===== config.mk =====
export PLATFORM = asap7
export DESIGN_NAME = hp_manager
export DESIGN_NICKNAME = d
export VERILOG_FILES = /design/src/rtl/hp_manager.sv
export SDC_FILE = /design/constraint.sdc
export NUM_CORES = 1
export LEC_CHECK = 0
export BUFFER_PORTS_ARGS = -buffer_cell BUFx3_ASAP7_75t_R
export CAP_MARGIN = 5
export CORE_UTILIZATION = 45
export CORNER = TC
export CTS_BUF_LIST = BUFx16f_ASAP7_75t_R
export DETAILED_ROUTE_END_ITERATION = 8
export HOLD_SLACK_MARGIN = 2.0
export SLEW_MARGIN = 20
export SYNTH_ARGS = -nofsm -noshare
export SYNTH_HDL_FRONTEND = slang
export SYNTH_SLANG_ARGS = --single-unit

===== constraint.sdc =====
# times in ps, capacitances in fF
create_clock -name CLK -period 440 [get_ports CLK]
set_input_delay 132 -clock CLK [delete_from_list [all_inputs] [get_ports CLK]]
set_output_delay 132 -clock CLK [all_outputs]
set_load 0.5 [all_outputs]

===== src/rtl/hp_manager.sv =====
// Hit-point bookkeeping for the two-player factorization game: applies damage on
// GOOD/OUCH entry, reports kills to the controller, and drives the HP LEDs and flashes.
module hp_manager #(
    parameter int HP_MAX    = 5,
    parameter int HP_W      = 3,
    parameter int DMG       = 1,
    parameter int FLASH_CYC = 25_000_000,
    parameter int CNT_W     = 25
) (
    input  logic            CLK,
    input  logic            RST,
    input  logic [3:0]      STATE,
    input  logic            NEW_GAME,
    output logic [1:0]      HP_OUT,
    output logic [HP_W-1:0] MY_HP,
    output logic [HP_W-1:0] OPP_HP,
    output logic [9:0]      HP_BAR,
    output logic            FLASH_SELF,
    output logic            FLASH_OPP
);

    localparam logic [3:0] ST_READY = 4'h2;
    localparam logic [3:0] ST_GOOD  = 4'h8;
    localparam logic [3:0] ST_OUCH  = 4'h9;
    localparam logic [3:0] ST_WIN   = 4'hA;
    localparam logic [3:0] ST_LOSE  = 4'hB;

    localparam logic [HP_W-1:0]  HP_MAX_V = HP_W'(HP_MAX);
    localparam logic [HP_W-1:0]  DMG_V    = HP_W'(DMG);
    localparam logic [CNT_W-1:0] FLASH_V  = CNT_W'(FLASH_CYC);

    function automatic logic [4:0] therm(input logic [HP_W-1:0] hp);
        logic [4:0] t;
        t = '0;
        for (int i = 0; i < 5; i++) begin
            t[i] = (i < HP_MAX) && (i < int'(hp));
        end
        return t;
    endfunction

    function automatic logic [HP_W-1:0] sat_sub(input logic [HP_W-1:0] hp);
        return (hp > DMG_V) ? hp - DMG_V : '0;
    endfunction

    logic [3:0]       prev_q;
    logic [HP_W-1:0]  my_hp_q, my_hp_d;
    logic [HP_W-1:0]  opp_hp_q, opp_hp_d;
    logic [CNT_W-1:0] self_cnt_q, self_cnt_d;
    logic [CNT_W-1:0] opp_cnt_q, opp_cnt_d;
    logic [1:0]       hp_out_q, hp_out_d;
    logic [9:0]       hp_bar_q, hp_bar_d;

    logic hit_opp, hit_self, game_end, reload;

    assign hit_opp  = (STATE == ST_GOOD) && (prev_q != ST_GOOD);
    assign hit_self = (STATE == ST_OUCH) && (prev_q != ST_OUCH);
    assign game_end = (STATE == ST_READY) && ((prev_q == ST_WIN) || (prev_q == ST_LOSE));
    assign reload   = NEW_GAME || game_end;

    always_comb begin
        my_hp_d    = my_hp_q;
        opp_hp_d   = opp_hp_q;
        self_cnt_d = (self_cnt_q != '0) ? self_cnt_q - 1'b1 : '0;
        opp_cnt_d  = (opp_cnt_q != '0) ? opp_cnt_q - 1'b1 : '0;
        // A reload outranks any hit seen in the same cycle, including its flash.
        if (reload) begin
            my_hp_d    = HP_MAX_V;
            opp_hp_d   = HP_MAX_V;
            self_cnt_d = '0;
            opp_cnt_d  = '0;
        end else begin
            if (hit_opp) begin
                opp_hp_d  = sat_sub(opp_hp_q);
                opp_cnt_d = FLASH_V;
            end
            if (hit_self) begin
                my_hp_d    = sat_sub(my_hp_q);
                self_cnt_d = FLASH_V;
            end
        end
    end

    // Status and LED bar follow the HP registers by one cycle.
    always_comb begin
        hp_out_d = 2'b00;
        if (opp_hp_q == '0) begin
            hp_out_d = 2'b10;
        end else if (my_hp_q == '0) begin
            hp_out_d = 2'b01;
        end
        hp_bar_d = {therm(opp_hp_q), therm(my_hp_q)};
    end

    always_ff @(posedge CLK or negedge RST) begin
        if (!RST) begin
            prev_q     <= ST_READY;
            my_hp_q    <= HP_MAX_V;
            opp_hp_q   <= HP_MAX_V;
            self_cnt_q <= '0;
            opp_cnt_q  <= '0;
            hp_out_q   <= 2'b00;
            hp_bar_q   <= {therm(HP_MAX_V), therm(HP_MAX_V)};
        end else begin
            prev_q     <= STATE;
            my_hp_q    <= my_hp_d;
            opp_hp_q   <= opp_hp_d;
            self_cnt_q <= self_cnt_d;
            opp_cnt_q  <= opp_cnt_d;
            hp_out_q   <= hp_out_d;
            hp_bar_q   <= hp_bar_d;
        end
    end

    assign HP_OUT     = hp_out_q;
    assign MY_HP      = my_hp_q;
    assign OPP_HP     = opp_hp_q;
    assign HP_BAR     = hp_bar_q;
    assign FLASH_SELF = (self_cnt_q != '0);
    assign FLASH_OPP  = (opp_cnt_q != '0);

endmodule

# After elaboration in Yosys (flattened, before gate mapping)
# Cells that the tools add are included.
# classes
order_cmp	12
mux	14
reduce_logical	11
n_eq_ne	7
addsub	4
# ops
operator	n
two-way mux 25 bit	6
nonzero test 25 bit	2
subtractor 25 x 1 -> 25 bit (second input constant)	2
two-way mux 3 bit	6
equality test 4 bit (second input constant)	4
less-than comparator 1 x 3 -> 1 bit (first input constant)	4
less-than comparator 2 x 3 -> 1 bit (first input constant)	4
inequality test 4 bit (second input constant)	2
> comparator 3 x 1 -> 1 bit (second input constant)	2
zero test 3 bit	2
less-than comparator 3 bit (first input constant)	2
subtractor 3 x 1 -> 3 bit (second input constant)	2
equality test 4 x 2 -> 1 bit (second input constant)	1
nonzero test 2 bit	2
logical AND 1 bit	3
logical OR 1 bit	2
two-way mux 2 bit	1
two-way mux 1 bit	1
# word_totals
wordCells	55
register_bits	72
in_bits	7

# Longest topological paths before layout
# Gate-level depths: netlist of run 1.
# depth
ltp_word	5
ltp_mapped	7
ltp_nobuf	5

# Worst setup path after synthesis of run 1
# No wires, ideal clock.
# synth_path
path_kind	input port to flip-flop
start	input STATE[1]
end	register opp_cnt_q[4]
stages	7
setup_ps	18.8
arrival_ps	296.4
path_slack_ps	124.7
required_time_ps	421.2
path_buffers	2
cell_sequence	INVx1 > OR4x1 > OA21x2 > BUFx2 > AND3x1 > BUFx2 > OA21x2
# synth_via
elab_chain_cells	4
word_cells_on_any_way	7
cone_classes	eq/ne (2); mux (2); reduce/logical (3)
# synth_rtl
element	line	text
from (decl)	12	input logic [3:0] STATE,
equality test 4 bit / equality test 4 x 2 -> 1 bit (equally long branches)	55, 57	
logical AND 1 bit (on tied branches)	55, 57	
two-way mux 25 bit / logical OR 1 bit (equally long branches)	72, 58	
two-way mux 25 bit (*)	66	if (reload) begin
via opp_cnt_d[4]	49	logic [CNT_W-1:0] opp_cnt_q, opp_cnt_d;
to (signal assigned)	108	opp_cnt_q <= opp_cnt_d;
to (decl)	49	
# The timed path passes the listed nets; every way through them passes the cells marked *.
# A chain may end at the register's enable or synchronous reset.

# Worst setup path after layout of run 1
# layout_path
start	register self_cnt_q[0]
end	output FLASH_SELF
# layout_via
elab_chain_cells	1
# layout_rtl
element	line	text
from (decl)	48	logic [CNT_W-1:0] self_cnt_q, self_cnt_d;
from (signal assigned)	107	self_cnt_q <= self_cnt_d;
nonzero test 25 bit	118	assign FLASH_SELF = (self_cnt_q != '0);
to (decl)	18	output logic FLASH_SELF,
# Every way passes these cells.

==> flow_results.xml, run 1 <==
<?xml version="1.0" encoding="UTF-8"?>
<metrics>
  <group name="floorplanning">
    <metric name="i_o_pin_total" unit="">27</metric>
    <metric name="placeableCoreArea" unit="µm²">113</metric>
    <metric name="rows" unit="">39</metric>
    <metric name="initial_core_util" unit="%">46.3</metric>
    <metric name="die-area" unit="µm²">163</metric>
    <metric name="die_y" unit="µm">12.8</metric>
    <metric name="die-width" unit="µm">12.8</metric>
  </group>
  <group name="worst_hold_path">
    <metric name="holdPathEnd" unit="">HP_BAR[6]</metric>
    <metric name="worst_hold_startpoint" unit="">OPP_HP[2]</metric>
    <metric name="timing.hold.worst_path_depth" unit="">1</metric>
    <metric name="worst_hold_path_type" unit="">reg -&gt; reg</metric>
  </group>
  <group name="clock_tree">
    <metric name="clockBufferDepth" unit="">2</metric>
    <metric name="worst_skew_pair.late_latency" unit="ps">48</metric>
    <metric name="hold_buffers" unit="">0</metric>
    <metric name="root_buffer" unit="">BUFx16f</metric>
    <metric name="cts_made_buffers" unit="">9</metric>
    <metric name="post_cts.resized_instances" unit="">0</metric>
    <metric name="tritoncts_clock_tree" unit="">built</metric>
    <metric name="cts_post_setup_buffers_inserted" unit="">0</metric>
    <metric name="cts.htree.levels" unit="">3</metric>
    <metric name="clkTransAtPathRegs" unit="ps">10</metric>
    <metric name="cts_sinks" unit="">72</metric>
  </group>
  <group name="setup_path">
    <metric name="r2r-start" unit="">self_cnt_q[0]</metric>
    <metric name="cp-end-kind" unit="">output pin</metric>
    <metric name="rr_worst_depth" unit="">5</metric>
    <metric name="setup.worst_path.class" unit="">reg -&gt; out</metric>
    <metric name="critical_path.max_stage_delay" unit="ps">76</metric>
    <metric name="r2r_setup_slack" unit="ps">60</metric>
    <metric name="worst-path-max-fanout" unit="">14</metric>
    <metric name="critical_path.reg2reg.endpoint" unit="">self_cnt_q[9]</metric>
    <metric name="crit_chain" unit="">AND5x2 -&gt; AND3x2 -&gt; NAND3x1 -&gt; BUFx3</metric>
    <metric name="cp_data_required_time" unit="ps">308</metric>
    <metric name="cpMaxStageDelayCell" unit="">DFFASRHQNx1</metric>
    <metric name="start_kind" unit="">register</metric>
    <metric name="arrival" unit="ps">276</metric>
  </group>
  <group name="route">
    <metric name="drt-vias-per-instance" unit="">6.39</metric>
    <metric name="initialDrtViolationCount" unit="">64</metric>
    <metric name="wl_per_cell" unit="µm">1.64</metric>
    <metric name="wl_m4" unit="µm">46</metric>
    <metric name="finalWirelength" unit="µm">805</metric>
    <metric name="remaining_drc_errors" unit="">0</metric>
    <metric name="vias" unit="">3145</metric>
    <metric name="dr_wl_m3" unit="µm">407</metric>
    <metric name="ant_nets" unit="">0</metric>
    <metric name="first_pass_iters" unit="">3</metric>
    <metric name="drt-m2-wl" unit="µm">317</metric>
  </group>
  <group name="timing">
    <metric name="setup_viol" unit="">0</metric>
    <metric name="tightest_slew" unit="ps">204</metric>
    <metric name="finalClockSkew" unit="ps">4.02</metric>
    <metric name="finalCritPeriodShare" unit="%">92.8</metric>
    <metric name="rsz0062_at_grt" unit="">false</metric>
    <metric name="whs" unit="ps">59.6</metric>
    <metric name="finalSetupTns" unit="ps">0</metric>
    <metric name="max_slew_margin" unit="%">36.3</metric>
    <metric name="max_freq" unit="MHz">2450</metric>
    <metric name="final.min_clock_period" unit="ps">408</metric>
    <metric name="timing_hold_violations_final" unit="">0</metric>
    <metric name="timing.final.max_slew_violations" unit="">0</metric>
  </group>
  <group name="final_layout">
    <metric name="antennaDiodeCount" unit="">0</metric>
    <metric name="drive_gt1_share" unit="%">32.9</metric>
    <metric name="nets" unit="">419</metric>
    <metric name="area.growth.synth_to_final" unit="%">19.4</metric>
    <metric name="layoutNonFillerInstCount" unit="">492</metric>
  </group>
  <group name="place">
    <metric name="cells_after_dpl" unit="">479</metric>
    <metric name="gpl.final_weighted_congestion" unit="">0.503</metric>
    <metric name="place_hpwl" unit="µm">555</metric>
    <metric name="port_buffer_cells" unit="">26</metric>
  </group>
  <group name="power">
    <metric name="ir_drop" unit="µV">6120</metric>
    <metric name="power_density" unit="nW/µm²">15000</metric>
    <metric name="netSwitchingFraction" unit="%">32.9</metric>
    <metric name="sequential_power_share" unit="%">31.5</metric>
    <metric name="power_frac_comb" unit="%">44.9</metric>
    <metric name="total_leakage_power" unit="nW">46.2</metric>
    <metric name="power.switching" unit="µW">307</metric>
    <metric name="power.share.clock" unit="%">23.6</metric>
    <metric name="internal-power" unit="µW">627</metric>
  </group>
  <group name="synth">
    <metric name="synth_cell_type_count" unit="">26</metric>
    <metric name="ys_warn_count" unit="">1</metric>
    <metric name="synth_seq_area_share" unit="%">52.4</metric>
    <metric name="synth_seq_cells" unit="">72</metric>
    <metric name="post_synth.cell_area_avg" unit="µm²">0.167</metric>
    <metric name="netlist_top_cells_count" unit="">72 x DFFASRHQNx1, 33 x XNOR2x2, 29 x AND2x2</metric>
    <metric name="netlist_instances" unit="">312</metric>
    <metric name="synthDominantCellAreaShare" unit="%">52.4</metric>
    <metric name="synthMostInstantiatedCell" unit="">DFFASRHQNx1</metric>
    <metric name="ys_dominant_reg_cell" unit="">DFFASRHQNx1</metric>
    <metric name="post_synth_main_area_contributors" unit="">DFFASRHQNx1 52%, XNOR2x2 10%, AND2x2 4.9%, OA21x2 4.7%, AND3x1 4.2%</metric>
    <metric name="synth_top_cell_by_area" unit="">DFFASRHQNx1</metric>
    <metric name="mappedNetlistArea" unit="µm²">52.1</metric>
    <metric name="ys_async_sr_fraction" unit="%">100</metric>
  </group>
  <group name="global_route">
    <metric name="grt_pass1_vias" unit="">2993</metric>
    <metric name="groute.usage.overall" unit="%">6.37</metric>
    <metric name="grt_first_pass_wirelength" unit="mm">1.35</metric>
    <metric name="maximum_number_of_pins_on_one_net_before_global_route_repair" unit="">59</metric>
    <metric name="gr-total-overflow" unit="">0</metric>
  </group>
  <group name="run">
    <metric name="maxCapViolCount" unit="">0</metric>
  </group>
  <group name="run_status">
    <metric name="outcome" unit="">finished clean</metric>
  </group>
</metrics>
## through the flow
step	util, %	power [mW]	setup WS, ps	cell area (µm²)
after global placement	52.5	0.713	66.0	59.1
after detailed placement	52.5	0.715	60.3	59.1
final	55.2	0.934	31.6	62.2
after floorplan	-	0.680	125	55.2
after CTS	55.2	0.938	30.3	62.2
after global routing	55.2	0.967	21.9	62.2
## worst max-delay path by stage
stage                  startpoint  slack (ps)       endpoint  cells after the start
finish              self_cnt_q[0]          32     FLASH_SELF                      4
global route        self_cnt_q[0]          22     FLASH_SELF                      4
CTS                 self_cnt_q[0]          30     FLASH_SELF                      4
detailed placement  self_cnt_q[0]          60  self_cnt_q[1]                      5
global placement    self_cnt_q[0]          66  self_cnt_q[1]                      5
floorplan                STATE[1]         125   opp_cnt_q[4]                      7
## flip-flops by register name (all words and copies together) (netlist names)
| name | cells |
|---|---|
| opp_cnt_q | 25 |
| self_cnt_q | 25 |
| HP_BAR | 10 |
| prev_q | 4 |
| MY_HP | 3 |
| OPP_HP | 3 |
| HP_OUT | 2 |
## per-layer routing
layer  global-route usage [%]  vias up  part of all wire [%]
M7                          0        -                     0
M2                       14.2     1793                    39
M3                       12.5      122                    51
M6                          0        0                     0
M1                          -     1194                     -
M5                       2.96        0                   4.2
M4                       1.80       36                   5.7
## cell usage in the layout, fill, tap and decap left out, drive strengths merged
cell       synthesis  layout
AOI211             1       1
AND2              33      33
AO21              21      21
AOI21              5       5
AND3              26      26
TIEHI              1      72
AND5              13      13
BUF                9      36
XNOR2             33      33
OR2                1       1
XOR2               1       1
NOR2              13      13
OR3                5       5
AND4              18      18
OA21              24      24
DFFASRHQN         72      72
NAND2              3       3
OR4                3       3
OAI21              1       1
NAND3              2       2
INV               27      31
## logic make-up (layout without fill, tap and decap cells)
group                  after synthesis  after routing  share of synthesized area, %
AO/OA/AOI/OAI                       52             52                          9.91
other                                1             72                        0.0840
AND/OR/NAND/NOR                    117            117                          23.4
buffers and inverters               36             67                          3.72
XOR/XNOR                            34             34                          10.5
flip-flops                          72             72                          52.4
## cell type report
cell class	instances	area [µm²]
Multi-Input combinational cell	203	22.8
Fill cell	602	50.4
Clock buffer	9	2.89
Timing Repair Buffer	27	2.36
Tie cell	72	3.15
Inverter	27	1.18
Clock inverter	4	0.219
Tap cell	78	2.27
Sequential cell	72	27.3
## power by group through the flow
| stage | combinational [mW] | sequential (mW) | clock [mW] |
|---|---|---|---|
| after CTS | 0.421 | 0.295 | 0.222 |
| after floorplan | 0.392 | 0.289 | 0 |
| final | 0.420 | 0.294 | 0.220 |
| after global placement | 0.417 | 0.296 | 0 |
| after detailed placement | 0.418 | 0.297 | 0 |
| after global routing | 0.438 | 0.300 | 0.229 |
## worst max-delay path, delay by kind of cell, from the launching register on
family | cells | cell delay [ps]
DFF | 1 | 76
buffers and inverters | 1 | 21
and+or+nand+nor | 3 | 128
No activity file was read; power rests on OpenSTA's default activity.
==> inputs of run 2 (changes only) <==
--- a/config.mk
+++ b/config.mk
@@ -5,8 +5,10 @@
 export SDC_FILE = /design/constraint.sdc
 export NUM_CORES = 1
 export LEC_CHECK = 0
+export ABC_AREA = 1
 export BUFFER_PORTS_ARGS = -buffer_cell BUFx3_ASAP7_75t_R
 export CAP_MARGIN = 5
+export CORE_MARGIN = 2
 export CORE_UTILIZATION = 45
 export CORNER = TC
 export CTS_BUF_LIST = BUFx16f_ASAP7_75t_R
==> run 2 against run 1 <==
Against the previous run:
- core utilization is 0.42 points lower
- maximum frequency fell by 4.4%
- via count grew 32%
- non-clock buffer count is 17 higher
- combinational power is 84% higher
- setup slack got worse by 19 ps
- critical path type unchanged
- largest power group unchanged
- highest routed layer unchanged
==> flow_results.xml, run 2 <==
<?xml version="1.0" encoding="UTF-8"?>
<metrics>
  <group name="setup_path">
    <metric name="rr_worst_depth" unit="">7</metric>
    <metric name="cp-end-kind" unit="">output pin</metric>
    <metric name="critical_path.reg2reg.endpoint" unit="">self_cnt_q[22]</metric>
    <metric name="worst-path-max-fanout" unit="">5</metric>
    <metric name="worst_setup_path_endpoint" unit="">FLASH_SELF</metric>
    <metric name="r2r-start" unit="">self_cnt_q[15]</metric>
    <metric name="cp_data_required_time" unit="ps">308</metric>
    <metric name="startpoint" unit="">self_cnt_q[15]</metric>
    <metric name="r2r_setup_slack" unit="ps">126</metric>
    <metric name="start_kind" unit="">register</metric>
    <metric name="arrival" unit="ps">295</metric>
    <metric name="setup.worst_path.class" unit="">reg -&gt; out</metric>
  </group>
  <group name="final_layout">
    <metric name="antennaDiodeCount" unit="">0</metric>
    <metric name="leading_cell_type_in_the_layout_fill_and_taps_excluded" unit="">NAND2x1</metric>
    <metric name="final_cell_area" unit="µm²">79.4</metric>
    <metric name="layoutNonFillerInstCount" unit="">689</metric>
    <metric name="num-fill-cells" unit="">799</metric>
    <metric name="most-common-layout-cells" unit="">94 x NAND2x1, 72 x DFFASRHQNx1, 72 x TIEHIx1</metric>
    <metric name="drive_gt1_share" unit="%">21.3</metric>
    <metric name="area.growth.synth_to_final" unit="%">16.5</metric>
    <metric name="nets" unit="">603</metric>
  </group>
  <group name="global_route">
    <metric name="grt_pass1_vias" unit="">3930</metric>
    <metric name="maximum_number_of_pins_on_one_net_before_global_route_repair" unit="">39</metric>
    <metric name="groute.usage.overall" unit="%">5.63</metric>
    <metric name="grt_first_pass_wirelength" unit="mm">1.94</metric>
    <metric name="gr-total-overflow" unit="">0</metric>
  </group>
  <group name="timing">
    <metric name="rsz0062_at_grt" unit="">false</metric>
    <metric name="timing.final.max_slew_violations" unit="">0</metric>
    <metric name="max_freq" unit="MHz">2340</metric>
    <metric name="finalClockSkew" unit="ps">5.17</metric>
    <metric name="finalSetupTns" unit="ps">0</metric>
    <metric name="tightest_slew" unit="ps">181</metric>
    <metric name="finalWorstSetupSlack" unit="ps">13.0</metric>
    <metric name="max_slew_margin" unit="%">43.3</metric>
    <metric name="final.min_clock_period" unit="ps">427</metric>
    <metric name="timing_hold_violations_final" unit="">0</metric>
    <metric name="setup_viol" unit="">0</metric>
    <metric name="finalCritPeriodShare" unit="%">97.1</metric>
  </group>
  <group name="floorplanning">
    <metric name="initial_core_util" unit="%">47.0</metric>
    <metric name="die-width" unit="µm">16.3</metric>
    <metric name="rows" unit="">44</metric>
    <metric name="placeableCoreArea" unit="µm²">145</metric>
    <metric name="die_y" unit="µm">16.3</metric>
    <metric name="die-area" unit="µm²">266</metric>
    <metric name="i_o_pin_total" unit="">27</metric>
  </group>
  <group name="place">
    <metric name="place_hpwl" unit="µm">869</metric>
    <metric name="gpl.final_weighted_congestion" unit="">0.548</metric>
    <metric name="cells_after_dpl" unit="">661</metric>
    <metric name="port_buffer_cells" unit="">26</metric>
    <metric name="placement.setup.worst_slack" unit="ps">45.6</metric>
    <metric name="placed_area" unit="µm²">74.9</metric>
  </group>
  <group name="clock_tree">
    <metric name="cts_made_buffers" unit="">9</metric>
    <metric name="clockBufferDepth" unit="">2</metric>
    <metric name="worst_skew_pair.late_latency" unit="ps">49</metric>
    <metric name="tritoncts_clock_tree" unit="">built</metric>
    <metric name="root_buffer" unit="">BUFx16f</metric>
    <metric name="cts.htree.levels" unit="">3</metric>
    <metric name="cts_sinks" unit="">72</metric>
    <metric name="hold_buffers" unit="">0</metric>
    <metric name="clkTransAtPathRegs" unit="ps">14</metric>
  </group>
  <group name="route">
    <metric name="remaining_drc_errors" unit="">0</metric>
    <metric name="initialDrtViolationCount" unit="">89</metric>
    <metric name="wl_per_cell" unit="µm">1.70</metric>
    <metric name="vias" unit="">4157</metric>
    <metric name="drt-vias-per-instance" unit="">6.03</metric>
    <metric name="ant_nets" unit="">0</metric>
    <metric name="first_pass_iters" unit="">2</metric>
    <metric name="finalWirelength" unit="mm">1.17</metric>
  </group>
  <group name="synth">
    <metric name="synth_cell_type_count" unit="">27</metric>
    <metric name="netlist_instances" unit="">485</metric>
    <metric name="post_synth_main_area_contributors" unit="">DFFASRHQNx1 40%, NAND2x1 12%, NOR2x1 8.6%, OAI21x1 6.7%, NAND3x1 4.7%</metric>
    <metric name="synth_seq_cells" unit="">72</metric>
    <metric name="ys_async_sr_fraction" unit="%">100</metric>
    <metric name="synthDominantCellAreaShare" unit="%">40.0</metric>
    <metric name="post_synth.cell_area_avg" unit="µm²">0.141</metric>
    <metric name="synth_seq_area_share" unit="%">40.0</metric>
    <metric name="netlist_top_cells_count" unit="">95 x NAND2x1, 72 x DFFASRHQNx1, 67 x NOR2x1</metric>
    <metric name="synth_top_cell_by_area" unit="">DFFASRHQNx1</metric>
    <metric name="mappedNetlistArea" unit="µm²">68.2</metric>
    <metric name="ys_dominant_reg_cell" unit="">DFFASRHQNx1</metric>
    <metric name="synthMostInstantiatedCell" unit="">NAND2x1</metric>
    <metric name="ys_warn_count" unit="">1</metric>
  </group>
  <group name="run_status">
    <metric name="outcome" unit="">finished clean</metric>
  </group>
  <group name="power">
    <metric name="total_leakage_power" unit="nW">55.5</metric>
    <metric name="netSwitchingFraction" unit="%">48.3</metric>
    <metric name="sequential_power_share" unit="%">23.3</metric>
    <metric name="power.share.clock" unit="%">18.1</metric>
    <metric name="overall_power_consumption" unit="mW">1.32</metric>
    <metric name="power.switching" unit="µW">638</metric>
    <metric name="power_frac_comb" unit="%">58.5</metric>
    <metric name="power_density" unit="nW/µm²">16600</metric>
    <metric name="ir_drop" unit="µV">3980</metric>
    <metric name="internal-power" unit="µW">682</metric>
  </group>
  <group name="worst_hold_path">
    <metric name="worst_hold_path_type" unit="">reg -&gt; reg</metric>
  </group>
  <group name="run">
    <metric name="maxCapViolCount" unit="">0</metric>
  </group>
</metrics>
[run 2: changes by cell type in the layout (fill, tap and decap cells not counted), sizes merged, moves of 16 or more]
| cell | previous run | this run |
|---|---|---|
| NAND2 | 3 | 103 |
| NOR2 | 13 | 77 |
| OAI21 | 1 | 39 |
| INV | 31 | 68 |
| AND3 | 26 | 0 |
| XNOR2 | 33 | 8 |
| OA21 | 24 | 2 |
| NAND3 | 2 | 20 |
| BUF | 36 | 53 |
| AND4 | 18 | 2 |
[run 2: kinds of logic after synthesis]
kind of cell	synth area share (%)
compound gates	13.0
simple gates	35.4
buf+inv	6.59
flops	40.0
other cells	0.0641
xor+xnor	4.94
[run 2: through the flow]
| step | hold slack, ps | util [%] |
|---|---|---|
| 2_1_floorplan | 62.2 | - |
| 3_3_place_gp | 67.2 | 51.6 |
| 3_5_place_dp | 67.2 | 51.6 |
| 4_1_cts | 67.2 | 54.1 |
| 5_1_grt | 69.8 | 54.8 |
| 6_report | 65.9 | 54.8 |
[run 2: how the worst min path moves through the flow]
| stage | slack, ps | end | cells after the start | startpoint |
|---|---|---|---|---|
| 4_1_cts | 67 | HP_BAR[1] | 1 | MY_HP[2] |
| 3_3_place_gp | 67 | HP_BAR[1] | 1 | MY_HP[2] |
| 6_report | 66 | HP_BAR[1] | 1 | MY_HP[2] |
| 5_1_grt | 70 | HP_BAR[1] | 1 | MY_HP[2] |
| 3_5_place_dp | 67 | HP_BAR[1] | 1 | MY_HP[2] |
| 2_1_floorplan | 62 | HP_BAR[1] | 1 | MY_HP[2] |
[run 2: area by class of cell]
class	instances	area [µm²]	share of cell area, %
inverters	61	2.71	3.41
tie cells	72	3.15	3.96
clock inverters	7	0.569	0.716
flip-flops and latches	72	27.3	34.4
repair buffers	44	3.85	4.84
well taps	88	2.57	3.23
clock buffers	9	2.89	3.63
multi-input cells	336	36.4	45.8
[run 2: critical path, cell delays in order (launching register included)]
cell,delay [ps]
DFFASRHQNx1,81
NAND2x1,33
NOR2x1,18
NAND2x1,25
NOR2x1,26
NAND2x2,22
OR2x2,23
BUFx3,16
[run 2: power groups by stage]
stage          clock network [mW]  registers, mW  logic [mW]
2_1_floorplan                   0          0.292       0.712
3_3_place_gp                    0          0.313       0.744
3_5_place_dp                    0          0.314       0.747
4_1_cts                     0.241          0.312       0.753
5_1_grt                     0.249          0.314       0.814
6_report                    0.239          0.308       0.773
[run 2: per-layer routing]
| metal | routed length, µm | GRT usage [%] |
|---|---|---|
| M4 | 80 | 2.17 |
| M5 | 20 | 1.68 |
| M6 | 0 | 0 |
| M2 | 515 | 13.1 |
| M3 | 556 | 10.5 |
| M7 | 0 | 0 |
[run 2: repair_timing]
action	in CTS	in global routing
gates resized for setup	0	2
cloned	0	0
pin swaps	1	1
endpoints found under the hold margin	0	0
endpoints found under the setup margin	1	1
setup buffers	1	11
==> inputs of run 3 (changes only) <==
==> constraint.sdc (replaced) <==
# times in ps, capacitances in fF
create_clock -name CLK -period 480 [get_ports CLK]
set_input_delay 144 -clock CLK [delete_from_list [all_inputs] [get_ports CLK]]
set_output_delay 144 -clock CLK [all_outputs]
set_load 0.5 [all_outputs]
==> run 3 against run 2 <==
Against the previous run:
- first-iteration DRC count is 39% higher
- critical path depth increased by 1
- cell count down 2.2%
- non-clock buffer count down 15
- total power fell by 11%
- sequential share of layout area rose by 0.66 points
- clock skew down 1.0 ps
- largest cell class unchanged
- largest power group unchanged
==> flow_results.xml, run 3 (synthesis results as in run 2) <==
<?xml version="1.0" encoding="UTF-8"?>
<metrics>
  <group name="run_status">
    <metric name="outcome" unit="">finished clean</metric>
  </group>
  <group name="final_layout">
    <metric name="most-common-layout-cells" unit="">95 x NAND2x1, 72 x DFFASRHQNx1, 72 x TIEHIx1</metric>
    <metric name="nets" unit="">588</metric>
    <metric name="drive_gt1_share" unit="%">18.9</metric>
    <metric name="num-fill-cells" unit="">782</metric>
    <metric name="final_cell_area" unit="µm²">78.0</metric>
    <metric name="antennaDiodeCount" unit="">0</metric>
    <metric name="area.growth.synth_to_final" unit="%">14.3</metric>
    <metric name="leading_cell_type_in_the_layout_fill_and_taps_excluded" unit="">NAND2x1</metric>
  </group>
  <group name="setup_path">
    <metric name="worst_setup_path_endpoint" unit="">FLASH_OPP</metric>
    <metric name="crit_chain" unit="">NAND2x2 -&gt; NOR2x2 -&gt; NAND2x2 -&gt; NOR2x2 -&gt; NAND2x1 -&gt; INVx1 -&gt; NAND2x1 -&gt; BUFx3</metric>
    <metric name="r2r-start" unit="">opp_cnt_q[0]</metric>
    <metric name="rr_worst_depth" unit="">7</metric>
    <metric name="r2r_setup_slack" unit="ps">148</metric>
    <metric name="critical_path_depth" unit="">8</metric>
    <metric name="arrival" unit="ps">314</metric>
    <metric name="critical_path.max_stage_delay" unit="ps">76</metric>
    <metric name="setup.worst_path.class" unit="">reg -&gt; out</metric>
    <metric name="start_kind" unit="">register</metric>
    <metric name="critical_path.reg2reg.endpoint" unit="">opp_cnt_q[5]</metric>
    <metric name="timing.critical_path.max_delay_family" unit="">simple AND/OR/NAND/NOR gates</metric>
    <metric name="cpMaxStageDelayCell" unit="">DFFASRHQNx1</metric>
    <metric name="worst-path-max-fanout" unit="">6</metric>
    <metric name="startpoint" unit="">opp_cnt_q[0]</metric>
    <metric name="critical_path_buf_inv_count" unit="">2</metric>
    <metric name="cp_data_required_time" unit="ps">336</metric>
    <metric name="cp-end-kind" unit="">output pin</metric>
  </group>
  <group name="route">
    <metric name="drt-m2-wl" unit="µm">506</metric>
    <metric name="first_pass_iters" unit="">3</metric>
    <metric name="wl_per_cell" unit="µm">1.67</metric>
    <metric name="wl_m4" unit="µm">84</metric>
    <metric name="remaining_drc_errors" unit="">0</metric>
    <metric name="finalWirelength" unit="mm">1.12</metric>
    <metric name="ant_nets" unit="">0</metric>
    <metric name="vias" unit="">4047</metric>
    <metric name="dr_wl_m3" unit="µm">514</metric>
    <metric name="initialDrtViolationCount" unit="">124</metric>
    <metric name="drt-vias-per-instance" unit="">6.00</metric>
  </group>
  <group name="floorplanning">
    <metric name="die_y" unit="µm">16.3</metric>
    <metric name="die-area" unit="µm²">266</metric>
    <metric name="placeableCoreArea" unit="µm²">145</metric>
    <metric name="rows" unit="">44</metric>
    <metric name="die-width" unit="µm">16.3</metric>
    <metric name="initial_core_util" unit="%">47.0</metric>
    <metric name="i_o_pin_total" unit="">27</metric>
  </group>
  <group name="clock_tree">
    <metric name="cts_sinks" unit="">72</metric>
    <metric name="root_buffer" unit="">BUFx16f</metric>
    <metric name="cts.htree.levels" unit="">3</metric>
    <metric name="clockBufferDepth" unit="">2</metric>
    <metric name="cts_post_setup_buffers_inserted" unit="">0</metric>
    <metric name="tritoncts_clock_tree" unit="">built</metric>
    <metric name="post_cts.resized_instances" unit="">0</metric>
    <metric name="cts_made_buffers" unit="">9</metric>
    <metric name="clkTransAtPathRegs" unit="ps">11</metric>
    <metric name="worst_skew_pair.late_latency" unit="ps">48</metric>
    <metric name="hold_buffers" unit="">0</metric>
  </group>
  <group name="place">
    <metric name="gpl.final_weighted_congestion" unit="">0.560</metric>
    <metric name="port_buffer_cells" unit="">26</metric>
    <metric name="place_hpwl" unit="µm">854</metric>
    <metric name="placement.setup.worst_slack" unit="ps">72.6</metric>
    <metric name="placed_area" unit="µm²">74.6</metric>
  </group>
  <group name="worst_hold_path">
    <metric name="worst_hold_path_type" unit="">reg -&gt; reg</metric>
    <metric name="worst_hold_startpoint" unit="">MY_HP[2]</metric>
    <metric name="timing.hold.worst_path_depth" unit="">1</metric>
  </group>
  <group name="timing">
    <metric name="tightest_slew" unit="ps">198</metric>
    <metric name="finalWorstSetupSlack" unit="ps">22.1</metric>
    <metric name="finalClockSkew" unit="ps">4.13</metric>
    <metric name="finalCritPeriodShare" unit="%">95.4</metric>
    <metric name="max_slew_margin" unit="%">38.2</metric>
    <metric name="timing_hold_violations_final" unit="">0</metric>
    <metric name="final.min_clock_period" unit="ps">458</metric>
    <metric name="setup_viol" unit="">0</metric>
    <metric name="finalSetupTns" unit="ps">0</metric>
    <metric name="max_freq" unit="MHz">2180</metric>
    <metric name="timing.final.max_slew_violations" unit="">0</metric>
    <metric name="rsz0062_at_grt" unit="">false</metric>
  </group>
  <group name="power">
    <metric name="ir_drop" unit="µV">3380</metric>
    <metric name="total_leakage_power" unit="nW">53.1</metric>
    <metric name="power_density" unit="nW/µm²">15100</metric>
  </group>
  <group name="run">
    <metric name="maxCapViolCount" unit="">0</metric>
  </group>
  <group name="global_route">
    <metric name="maximum_number_of_pins_on_one_net_before_global_route_repair" unit="">55</metric>
    <metric name="grt_first_pass_wirelength" unit="mm">1.87</metric>
    <metric name="gr-total-overflow" unit="">0</metric>
    <metric name="grt_pass1_vias" unit="">3913</metric>
    <metric name="groute.usage.overall" unit="%">5.44</metric>
  </group>
</metrics>
run 3: area by class of cell:
type | instances | area [µm²] | area share, %
Clock inverter | 7 | 0.467 | 0.598
Tie cell | 72 | 3.15 | 4.04
Clock buffer | 9 | 2.89 | 3.70
Sequential cell | 72 | 27.3 | 35.0
Tap cell | 88 | 2.57 | 3.29
Multi-Input combinational cell | 336 | 36.4 | 46.6
Timing Repair Buffer | 29 | 2.54 | 3.25
Inverter | 61 | 2.70 | 3.46
run 3: stage by stage:
step | util, % | total power, mW | hold slack (ps) | instances
after floorplan | - | 0.920 | 62.2 | 556
after global placement | 51.5 | 0.967 | 67.2 | 658
after detailed placement | 51.5 | 0.970 | 66.2 | 658
after CTS | 53.8 | 1.19 | 65.8 | 674
after global routing | 53.8 | 1.23 | 68.7 | 674
final | 53.8 | 1.18 | 64.8 | 674
run 3: metal layers:
layer,vias up,part of all wire (%),GRT usage [%]
M5,0,1.6,1.50
M3,113,46,10.0
M2,2298,45,12.8
M6,0,0,0
M1,1620,-,-
M4,16,7.5,2.38
M7,-,0,0
run 3: where the power goes:
| group | internal (mW) | switching, mW |
|---|---|---|
| Sequential | 0.211 | 0.0753 |
| Combinational | 0.262 | 0.417 |
| Clock | 0.133 | 0.0786 |
| Total | 0.606 | 0.571 |
run 3: worst min path at each step:
stage | endpoint | slack, ps
2_1_floorplan | HP_BAR[1] | 62
3_3_place_gp | HP_BAR[1] | 67
3_5_place_dp | HP_BAR[1] | 66
4_1_cts | HP_BAR[1] | 66
5_1_grt | HP_BAR[1] | 69
6_report | HP_BAR[1] | 65
